[config.mk]
export PLATFORM = ihp-sg13g2
export DESIGN_NAME = led_pattern_seq
export DESIGN_NICKNAME = d
export VERILOG_FILES = /design/src/rtl/led_seq_pkg.sv /design/src/rtl/led_tick_gen.sv /design/src/rtl/led_pattern_seq.sv
export SDC_FILE = /design/constraint.sdc
export NUM_CORES = 1
export LEC_CHECK = 0
export ABC_AREA = 1
export BUFFER_PORTS_ARGS = -buffer_cell sg13g2_buf_4
export CAP_MARGIN = 10
export CELL_PAD_IN_SITES_DETAIL_PLACEMENT = 1
export CELL_PAD_IN_SITES_GLOBAL_PLACEMENT = 2
export CORE_ASPECT_RATIO = 1.4
export CORE_MARGIN = 22
export CORE_UTILIZATION = 35
export DETAILED_ROUTE_END_ITERATION = 8
export PLACE_DENSITY_LB_ADDON = 0.1
export SLEW_MARGIN = 20
export SYNTH_ARGS = -nofsm -noshare
export SYNTH_HDL_FRONTEND = slang
export SYNTH_SLANG_ARGS = --single-unit
[constraint.sdc]
create_clock -name clk -period 0.95 [get_ports clk]
set_input_delay 0.19 -clock clk [delete_from_list [all_inputs] [get_ports clk]]
set_output_delay 0.19 -clock clk [all_outputs]
set_load 0.05 [all_outputs]
[src/rtl/led_seq_pkg.sv]
// Shared types for the LED pattern sequencer: pattern modes and per-mode seed selection.
package led_seq_pkg;

   typedef enum logic [1:0] {
      ROT_L  = 2'd0,
      ROT_R  = 2'd1,
      BOUNCE = 2'd2,
      BLINK  = 2'd3
   } led_mode_e;

   // Blink starts from all LEDs lit; every other mode starts from LED0 alone.
   function automatic logic seed_full(input led_mode_e m);
      return (m == BLINK);
   endfunction

endpackage

[src/rtl/led_tick_gen.sv]
// Pattern-step prescaler: counts TICK_CYCLES clocks while enabled, strobes on wrap.
module led_tick_gen
   import led_seq_pkg::*;
#(
   parameter int unsigned TICK_CYCLES = 12_000_000
) (
   input  logic clk,
   input  logic rst,
   input  logic en,
   input  logic clr,
   output logic tick_pre,
   output logic tick
);

   localparam int unsigned CW = (TICK_CYCLES > 2) ? $clog2(TICK_CYCLES) : 1;
   localparam logic [CW-1:0] LAST = CW'(TICK_CYCLES - 1);

   logic [CW-1:0] cnt_q, cnt_d;
   logic          tick_q, tick_d;

   assign tick_pre = en && (cnt_q == LAST);
   assign tick     = tick_q;

   always_comb begin
      cnt_d  = cnt_q;
      tick_d = 1'b0;
      if (clr) begin
         cnt_d = '0;
      end else if (en) begin
         tick_d = tick_pre;
         cnt_d  = tick_pre ? '0 : cnt_q + 1'b1;
      end
   end

   always_ff @(posedge clk) begin
      if (rst) begin
         cnt_q  <= '0;
         tick_q <= 1'b0;
      end else begin
         cnt_q  <= cnt_d;
         tick_q <= tick_d;
      end
   end

endmodule

[src/rtl/led_pattern_seq.sv]
// LED pattern sequencer top: mode tracker, pattern/direction register, output polarity.
// Optional PWM dimming via the LED_PWM_DIM_EN macro (adds the bright port).
module led_pattern_seq
   import led_seq_pkg::*;
#(
   parameter int unsigned N_LED       = 3,
   parameter int unsigned TICK_CYCLES = 12_000_000,
   parameter bit          ACTIVE_LOW  = 1'b1,
   parameter int unsigned PWM_BITS    = 4
) (
   input  logic                clk,
   input  logic                rst,
   input  logic                en,
   input  logic                step,
   input  logic [1:0]          mode,
`ifdef LED_PWM_DIM_EN
   input  logic [PWM_BITS-1:0] bright,
`endif
   output logic [N_LED-1:0]    led,
   output logic                tick
);

   led_mode_e        mode_in, mode_q, mode_d;
   logic [N_LED-1:0] pat_q, pat_d;
   logic [N_LED-1:0] rot_l, rot_r, bnc, seed, lit;
   logic             dir_q, dir_d, bnc_dir;
   logic             mode_chg, tick_pre, adv;

   assign mode_in  = led_mode_e'(mode);
   assign mode_chg = (mode_in != mode_q);
   assign adv      = tick_pre || (!en && step);
   assign seed     = seed_full(mode_in) ? '1 : N_LED'(1);

   led_tick_gen #(
      .TICK_CYCLES(TICK_CYCLES)
   ) u_tick (
      .clk      (clk),
      .rst      (rst),
      .en       (en),
      .clr      (mode_chg),
      .tick_pre (tick_pre),
      .tick     (tick)
   );

   // Modulo wiring makes N_LED=1 rotate onto itself.
   for (genvar gi = 0; gi < N_LED; gi++) begin : g_rot
      assign rot_l[gi] = pat_q[(gi + N_LED - 1) % N_LED];
      assign rot_r[gi] = pat_q[(gi + 1) % N_LED];
   end

   always_comb begin
      bnc     = pat_q;
      bnc_dir = dir_q;
      if (N_LED > 1) begin
         if (!dir_q) begin
            if (pat_q[N_LED-1]) begin
               bnc     = pat_q >> 1;
               bnc_dir = 1'b1;
            end else begin
               bnc = pat_q << 1;
            end
         end else begin
            if (pat_q[0]) begin
               bnc     = pat_q << 1;
               bnc_dir = 1'b0;
            end else begin
               bnc = pat_q >> 1;
            end
         end
      end
   end

   // A mode change reseeds and wins over any advance in the same cycle.
   always_comb begin
      pat_d  = pat_q;
      dir_d  = dir_q;
      mode_d = mode_q;
      if (mode_chg) begin
         mode_d = mode_in;
         pat_d  = seed;
         dir_d  = 1'b0;
      end else if (adv) begin
         case (mode_q)
            ROT_L:   pat_d = rot_l;
            ROT_R:   pat_d = rot_r;
            BOUNCE: begin
               pat_d = bnc;
               dir_d = bnc_dir;
            end
            BLINK:   pat_d = ~pat_q;
            default: pat_d = pat_q;
         endcase
      end
   end

   always_ff @(posedge clk) begin
      if (rst) begin
         pat_q  <= N_LED'(1);
         dir_q  <= 1'b0;
         mode_q <= ROT_L;
      end else begin
         pat_q  <= pat_d;
         dir_q  <= dir_d;
         mode_q <= mode_d;
      end
   end

`ifdef LED_PWM_DIM_EN
   logic [PWM_BITS-1:0] pwm_cnt_q, pwm_cnt_d;
   logic                pwm_lit_q;

   assign pwm_cnt_d = pwm_cnt_q + 1'b1;

   // Gate is registered so the pins never see a combinational path from bright.
   always_ff @(posedge clk) begin
      if (rst) begin
         pwm_cnt_q <= '0;
         pwm_lit_q <= 1'b0;
      end else begin
         pwm_cnt_q <= pwm_cnt_d;
         pwm_lit_q <= (pwm_cnt_d < bright);
      end
   end

   assign lit = pat_q & {N_LED{pwm_lit_q}};
`else
   if (PWM_BITS < 1) begin : g_pwm_bits_unused
   end

   assign lit = pat_q;
`endif

   assign led = ACTIVE_LOW ? ~lit : lit;

endmodule
==> results of run 1 <==
-- logic make-up after synthesis --
group,share of synthesized area
AND/OR/NAND/NOR,0.347
buffers and inverters,0.0624
flip-flops,0.493
AO/OA/AOI/OAI,0.0771
XOR/XNOR,0.0188
other,0.00235
-- through the flow --
step / setup TNS (ns) / setup slack (ns) / hold slack, ns
floorplan: -0.555 / -0.102 / 0.246
global placement: -2.64 / -0.167 / 0.282
detailed placement: -2.91 / -0.170 / 0.291
CTS: -2.51 / -0.169 / 0.0955
global route: -4.19 / -0.242 / 0.0796
finish: -2.09 / -0.147 / 0.105
-- critical path: cells and delay by family (launching register included) --
family	cells	cell delay (ns)
AND/OR/NAND/NOR	8	0.66
flip-flops	1	0.19
buffers and inverters	1	0.12
-- sequential cells by signal, summed over array words and instances, names as in the netlist --
register      cells
mode_q            2
u_tick.tick       1
u_tick.cnt_q     24
dir_q             1
lit               3
-- timing repair --
item,CTS,global route
pin swaps,23,25
setup buffers,23,8
endpoints found under the hold margin,0,0
resized for setup,23,27
setup endpoints to repair,29,30
-- power by group --
part           internal [mW]  switching, mW  total, mW
Combinational         0.0880          0.130      0.218
Clock                  0.419          0.329      0.748
Sequential              1.78        0.00495       1.78
-- cell usage in the layout, fill, tap and decap left out, drive strengths merged --
master  netlist  final
a21oi        14     14
a22oi         3      3
and2          1      1
and3          2      2
buf           1    109
dfrbpq       31     31
inv          34     35
nand2        48     48
nand3        11     11
nand4         4      4
nor2         39     39
nor2b         6      6
nor3         17     17
o21ai         8      8
tiehi         1     31
xnor2         4      4
-- layout make-up --
| type | count | area, µm² | share of cell area |
|---|---|---|---|
| flip-flops and latches | 31 | 1530 | 0.341 |
| multi-input cells | 157 | 1510 | 0.337 |
| repair buffers | 94 | 836 | 0.186 |
| tie cells | 31 | 225 | 0.0502 |
| inverters | 34 | 203 | 0.0453 |
| clock buffers | 15 | 174 | 0.0388 |
| clock inverters | 1 | 5.44 | 0.00121 |
-- metal layers --
layer / share of wire / wire (µm) / up-vias / track usage
Metal4: 0.023 / 148 / 0 / 0
Metal3: 0.33 / 2180 / 20 / 0.0633
Metal5: 0 / 0 / - / 0
Metal2: 0.64 / 4220 / 702 / 0.159
Metal1: - / - / 985 / -
-- worst max path at each step --
| stage | from | endpoint | slack [ns] |
|---|---|---|---|
| after floorplan | u_tick.cnt_q[1] | u_tick.cnt_q[20] | -0.10 |
| after global placement | u_tick.cnt_q[6] | dir_q | -0.17 |
| after detailed placement | u_tick.cnt_q[2] | u_tick.cnt_q[20] | -0.17 |
| after CTS | u_tick.cnt_q[0] | u_tick.cnt_q[20] | -0.17 |
| after global routing | u_tick.cnt_q[2] | u_tick.cnt_q[22] | -0.24 |
| final | u_tick.cnt_q[1] | u_tick.cnt_q[22] | -0.15 |
==> impl_metrics.toml, run 1 <==
[finish]
diodes = 0
drive_gt1_frac = 0.231
fin_util = 0.517
area_growth_pct = 45.5
nFillCells = 663
nets = 364
stdcell_count = 363
final_cell_area_um2 = 4490

[setup_path]
r2r_end = "u_tick.cnt_q[22]"
cp_data_required_time_ns = 1.06
cp_slowest_cell = "dfrbpq_2"
crit_top_cell = "nor2_2"
start_kind = "flop"
cp_max_fo = 8
ff2ff_path_depth = 9
worstSetupPathType = "flop to flop"
rrSetupSlack_ns = -0.15
slowest_delay_ns = 0.19
cp_data_arrival_time_ns = 1.21
crit_path_end_kind = "flop"
crit_path_cell_trace = "nand2_2, nor2_2, nand3_1, nor3_2, buf_8, nand2_2, nor2_2, nor2_2, nor2_2"
timing.rr.start = "u_tick.cnt_q[1]"

[floorplanning]
die_y_um = 155
die_w_um = 123
ioPinCount = 10
core_um2 = 8680
rows = 29
start_util = 0.355
die_area_um2 = 19100
taps = 0

[outcome]
outcome = "finished, violations left"
violations = "setup timing"

[synthesis]
yosysMostFrequentCell = "nand2_1"
avgSynthCellArea_um2 = 13.8
synth_cell_types = 21
synth_seq_area_share = 0.493
synth_top_flop_cell = "dfrbpq_1"
ys_warn_count = 1
yosys.area.top_type_share = 0.493
syn_area_um2 = 3080
synth.top_cells.by_count = "nand2_1 (43), inv_1 (34), nor2_1 (33)"
ys_seq_elements = 31
synth.area.top_cells = "dfrbpq_1 (49%), nand2_1 (10%), nor2_1 (7.8%)"
synth_cells = 224
synth_top_area_cell = "dfrbpq_1"

[drt]
vias_per_cell = 4.70
vias = 1707
wl_per_cell_um = 18.0
drt_wl_total_um = 6550
drt-initial-drc-count = 72
firstDrtPassIters = 4
antenna_left = 0
route.detailed.drc = 0

[clock_tree]
htreeDepth = 3
root_buffer = "buf_4"
cts_hold_buf = 0
ctsLongestPathBuffers = 2
path_clk_slew_ns = 0.04
clk_latency_ns = 0.23
cts.sinks = 31
cts_buffers = 9
tritoncts = "built"

[global_route]
overflow = 0
grt_pass1_wl_um = 10800
grt.total_usage = 0.0521
grt_pass1_vias = 1810
antenna_found_initial = 0
grt_max_degree = 9

[place]
placedCellCount = 331
placed_area_um2 = 3960
routabilityCongestion = 0.490
port-buffer-count = 9
hpwl_um = 5150

[sta]
setup_slack_ns = -0.147
slew_violations = 0
finalCritPeriodShare = 1.15
hold_violations = 0
period_minus_slack_ns = 1.10
rsz0062_at_grt = "yes"
fmax_mhz = 912
setup_viol = 23
slew_headroom = 0.915
skew_ns = 0.00517
drv_fanout = 0
worst_slew_pin_slew_ns = 0.213

[power_and_ir_drop]
power_density_nw_per_um2 = 613
total_power_mw = 2.75
vdd_drop_max_mv = 4.55
leakage_nw = 240

[hold_path]
worstHoldEndpoint = "mode_q[1]"
holdCritStartpoint = "rst"
hold_path_class = "primary input to flop"
min_delay_path_depth = 2

[run]
max_cap_violations = 0
No activity file was read; power rests on OpenSTA's default activity.
==> run 2: changes to the inputs <==
--- a/config.mk
+++ b/config.mk
@@ -5,14 +5,14 @@
 export SDC_FILE = /design/constraint.sdc
 export NUM_CORES = 1
 export LEC_CHECK = 0
-export ABC_AREA = 1
+export ABC_AREA = 0
 export BUFFER_PORTS_ARGS = -buffer_cell sg13g2_buf_4
 export CAP_MARGIN = 10
 export CELL_PAD_IN_SITES_DETAIL_PLACEMENT = 1
 export CELL_PAD_IN_SITES_GLOBAL_PLACEMENT = 2
 export CORE_ASPECT_RATIO = 1.4
 export CORE_MARGIN = 22
-export CORE_UTILIZATION = 35
+export CORE_UTILIZATION = 37
 export DETAILED_ROUTE_END_ITERATION = 8
 export PLACE_DENSITY_LB_ADDON = 0.1
 export SLEW_MARGIN = 20
==> run 2 against run 1 <==
The flow still finishes with violations (setup timing). Final area rose by 0.81%. Clock power barely moved. Synthesized cell count fell by 14%. Flip-flop and latch count did not move. Critical endpoint is now u_tick.cnt_q[15]. Largest power group unchanged. Highest routed layer unchanged.
==> impl_metrics.toml, run 2 <==
[outcome]
outcome = "finished, violations left"
violations = "setup timing"

[clock_tree]
path_clk_slew_ns = 0.04
clk_latency_ns = 0.22
tritoncts = "built"
cts.sinks = 31
htreeDepth = 3
cts_buffers = 9
ctsLongestPathBuffers = 2
root_buffer = "buf_4"
cts_hold_buf = 0

[setup_path]
timing.rr.start = "u_tick.cnt_q[5]"
cp_data_required_time_ns = 1.03
critPathLaunch = "u_tick.cnt_q[5]"
start_kind = "flop"
worstSetupPathType = "flop to flop"
crit_path_cell_trace = "and4_1, and4_1, buf_8, buf_8, nand4_1, xor2_1, nor2_1"
rrSetupSlack_ns = -0.23
crit_path_end_kind = "flop"
cp_max_fo = 5
slowest_delay_ns = 0.19
crit_buf_inv = 2
cp_data_arrival_time_ns = 1.26
cp_slowest_cell = "dfrbpq_1"
cp_top_family = "simple AND/OR/NAND/NOR gates"

[finish]
final_cell_area_um2 = 4520
layout_commonest_cell = "buf_1"
drive_gt1_frac = 0.219
layout_common_cells = "buf_1 (61), tiehi (31), dfrbpq_1 (24)"
diodes = 0
nFillCells = 578
stdcell_count = 320
top_register = "u_tick.cnt_q"
nets = 321
area_growth_pct = 44.3
largest_reg_flops = 24

[drt]
route.detailed.drc = 0
vias_per_cell = 5.06
vias = 1618
antenna_left = 0
drt-initial-drc-count = 91
drt_wl_total_um = 6720
wl_per_cell_um = 21.0
firstDrtPassIters = 4

[synthesis]
synth_top_flop_cell = "dfrbpq_1"
synth_cell_types = 29
synth_seq_area_share = 0.485
avgSynthCellArea_um2 = 16.2
ys_warn_count = 1
synth.area.top_cells = "dfrbpq_1 (48%), xor2_1 (8.8%), nor2_1 (8.1%)"
yosysMostFrequentCell = "nor2_1"
synth_top_area_cell = "dfrbpq_1"
synth_cells = 193
syn_area_um2 = 3130
synth.top_cells.by_count = "nor2_1 (35), dfrbpq_1 (31), xor2_1 (19)"
ys_seq_elements = 31
yosys.area.top_type_share = 0.485

[place]
hpwl_um = 5160
placedCellCount = 284
port-buffer-count = 9
routabilityCongestion = 0.453
placed_area_um2 = 4000

[sta]
hold_violations = 0
period_minus_slack_ns = 1.18
rsz0062_at_grt = "yes"
slew_violations = 0
skew_ns = 0.00832
whs_ns = 0.116
finalCritPeriodShare = 1.24
drv_fanout = 0
setup_viol = 24
slew_headroom = 0.922
setup_slack_ns = -0.231
fmax_mhz = 847
worst_slew_pin_slew_ns = 0.195

[floorplanning]
core_um2 = 8180
ioPinCount = 10
taps = 0
die_area_um2 = 18600
die_y_um = 153
rows = 28
start_util = 0.383
die_w_um = 122

[run]
max_cap_violations = 0

[hold_path]
hold_path_class = "primary input to flop"
holdCritStartpoint = "rst"

[global_route]
grt.total_usage = 0.0512
overflow = 0
antenna_found_initial = 0
grt_pass1_vias = 1736
grt_max_degree = 9
grt_pass1_wl_um = 10500

[power_and_ir_drop]
leakage_nw = 219
power_density_nw_per_um2 = 611
vdd_drop_max_mv = 7.95
[run 2: changes by cell type after synthesis, moves of 6 or more]
cell,delta
nand2_1,-31
inv_1,-27
xor2_1,+19
nor3_1,-12
a21oi_1,-10
nand4_1,+6
nor2_2,-6
nor4_1,+6
[run 2: report_power, final]
group / switching [mW] / internal (mW)
clock: 0.330 / 0.420
sequential: 0.0113 / 1.78
combinational: 0.118 / 0.103
[run 2: per-stage QoR]
step                      setup slack (ns)   util  power, mW  TNS (ns)
after floorplan                     -0.202      -       1.91     -2.27
after global placement              -0.306  0.489       1.99     -5.06
after detailed placement            -0.338  0.489       2.00     -5.70
after CTS                           -0.234  0.526       2.75     -4.23
after global routing                -0.300  0.553       2.87     -6.25
final                               -0.231  0.553       2.76     -4.01
[run 2: final cells by class]
| type | instances | area (µm²) | share of cell area |
|---|---|---|---|
| Multi-Input combinational cell | 145 | 1560 | 0.346 |
| Inverter | 7 | 38.1 | 0.00843 |
| Clock inverter | 1 | 5.44 | 0.00120 |
| Clock buffer | 15 | 174 | 0.0385 |
| Timing Repair Buffer | 90 | 983 | 0.217 |
| Sequential cell | 31 | 1530 | 0.339 |
| Tie cell | 31 | 225 | 0.0498 |
[run 2: path summary, 6_finish.rpt]
path,cells past startpoint,to
worst max-delay path,7,u_tick.cnt_q[15]
worst min-delay path,2,lit[2]
worst max register to register,7,u_tick.cnt_q[15]
worst min register to register,2,dir_q
[run 2: layer usage]
metal   global-route usage  up-vias  wire, µm
Metal1                   -      899         -
Metal2               0.151      703      4580
Metal3              0.0633       16      2070
Metal4                   0        0        68
Metal5                   0        -         0
[run 2: cell families after synthesis]
family | count (synthesis) | share of synthesized area
muxes | 1 | 0.00579
and+or+nand+nor | 104 | 0.295
AOI/OAI and AO/OA | 14 | 0.0509
buffers and inverters | 16 | 0.0405
DFF | 31 | 0.485
other | 1 | 0.00232
xor gates and xnor gates | 26 | 0.120
[run 2: timing repair]
action                                 4_1_cts  5_1_grt
endpoints found under the hold margin        0        0
setup endpoints to repair                   30       30
resized for setup                           14       18
setup buffers                                8       12
pin swaps                                   18       15
[run 2: worst reg2reg max path, delay by kind of cell (launching register included)]
family	cells	stage delay (ns)
xor+xnor	1	0.13
simple gates	4	0.55
flops	1	0.19
buf+inv	2	0.17
==> run 3: changes to the inputs <==
==> constraint.sdc (replaced) <==
create_clock -name clk -period 0.95 [get_ports clk]
set_input_delay 0.19 -clock clk [delete_from_list [all_inputs] [get_ports clk]]
set_output_delay 0.19 -clock clk [all_outputs]
set_load 0.01 [all_outputs]
==> run 3 against run 2 <==
The flow still finishes with violations (setup timing). Worst setup slack got worse by 0.041 ns. Combinational power decreased by 11%. Flip-flop and latch count unchanged.
==> impl_metrics.toml, run 3 (synthesis results as in run 2) <==
[place]
port-buffer-count = 9
placed_area_um2 = 3870
hpwl_um = 5060
routabilityCongestion = 0.453
placedCellCount = 277

[drt]
wl_per_cell_um = 21.6
dr.max_layer_used = "Metal4"
route.detailed.drc = 0
drt_wl_total_um = 6790
drt-initial-drc-count = 110
vias_per_cell = 5.35
antenna_left = 0
vias = 1681
firstDrtPassIters = 4
wl_metal3_um = 2200
wl_metal4_um = 73
wl_metal2_um = 4520

[setup_path]
start_kind = "flop"
crit_top_cell = "and4_2"
crit_path_cell_trace = "and4_2, and4_2, buf_8, nand4_1, xor2_1, nor2_2"
crit_buf_inv = 1
cp_data_required_time_ns = 1.05
slowest_delay_ns = 0.22
cp_top_family = "simple AND/OR/NAND/NOR gates"
cp_data_arrival_time_ns = 1.33
cp_max_fo = 7
worstSetupPathType = "flop to flop"
crit_path_end_kind = "flop"
cp_slowest_cell = "and4_2"

[sta]
fmax_mhz = 819
setup_viol = 25
hold_violations = 0
drv_fanout = 0
finalCritPeriodShare = 1.29
finalSetupTns_ns = -4.96
rsz0062_at_grt = "yes"
setup_slack_ns = -0.271
slew_headroom = 0.917
slew_violations = 0
worst_slew_pin_slew_ns = 0.207
period_minus_slack_ns = 1.22
skew_ns = 0.00645

[finish]
area_growth_pct = 41.1
layout_common_cells = "buf_1 (63), tiehi (31), nor2_1 (21), dfrbpq_1 (21), xor2_1 (19)"
drive_gt1_frac = 0.223
nets = 315
top_register = "u_tick.cnt_q"
fin_util = 0.540
diodes = 0
largest_reg_flops = 24
layout_commonest_cell = "buf_1"
final_cell_area_um2 = 4420
stdcell_count = 314

[clock_tree]
root_buffer = "buf_4"
tritoncts = "built"
clk_latency_ns = 0.23
cts_buffers = 9
htreeDepth = 3
cts.sinks = 31
cts_hold_buf = 0
path_clk_slew_ns = 0.04
ctsLongestPathBuffers = 2

[global_route]
grt_max_degree = 9
antenna_found_initial = 0
overflow = 0
grt_pass1_wl_um = 10900
grt.total_usage = 0.0545
grt_pass1_vias = 1708

[floorplanning]
taps = 0
die_y_um = 153
die_w_um = 122
core_um2 = 8180
die_area_um2 = 18600
ioPinCount = 10
start_util = 0.383
rows = 28

[power_and_ir_drop]
vdd_drop_max_mv = 4.63
power_density_nw_per_um2 = 623
total_power_mw = 2.75
leakage_nw = 222

[run]
max_cap_violations = 0

[outcome]
outcome = "finished, violations left"
violations = "setup timing"

[hold_path]
hold_path_class = "primary input to flop"
[run 3: per-layer routing]
| metal | up-vias | global-route usage |
|---|---|---|
| Metal5 | - | 0 |
| Metal2 | 776 | 0.163 |
| Metal4 | 0 | 0 |
| Metal3 | 12 | 0.0656 |
| Metal1 | 893 | - |
[run 3: timing repair]
action                                  4_1_cts  5_1_grt
endpoints found under the setup margin       31       31
pin swaps                                    14       21
gates resized for setup                      18       25
setup buffers                                12       13
[run 3: through the flow]
| stage | hold slack (ns) | setup slack [ns] |
|---|---|---|
| 2_1_floorplan | 0.243 | -0.202 |
| 4_1_cts | 0.0850 | -0.236 |
| 3_5_place_dp | 0.339 | -0.339 |
| 5_1_grt | 0.0847 | -0.321 |
| 3_3_place_gp | 0.324 | -0.262 |
| 6_report | 0.100 | -0.271 |
[run 3: cell type report]
cell class	instances	area, µm²
clock buffers	15	174
clock inverters	1	5.44
fillers	586	3760
inverters	7	38.1
multi-input cells	145	1580
flip-flops and latches	31	1540
tie cells	31	225
repair buffers	84	860
[run 3: path summary, 6_finish.rpt]
check             startpoint          endpoint  slack [ns]  cells past startpoint
max          u_tick.cnt_q[0]  u_tick.cnt_q[18]       -0.27                      6
min                      rst         mode_q[0]        0.10                      2
max reg2reg  u_tick.cnt_q[0]  u_tick.cnt_q[18]       -0.27                      6
min reg2reg  u_tick.cnt_q[3]   u_tick.cnt_q[3]        0.36                      2
[run 3: report_power, final]
part / switching, mW / internal, mW
clock: 0.344 / 0.420
combinational: 0.103 / 0.0939
sequential: 0.0129 / 1.78
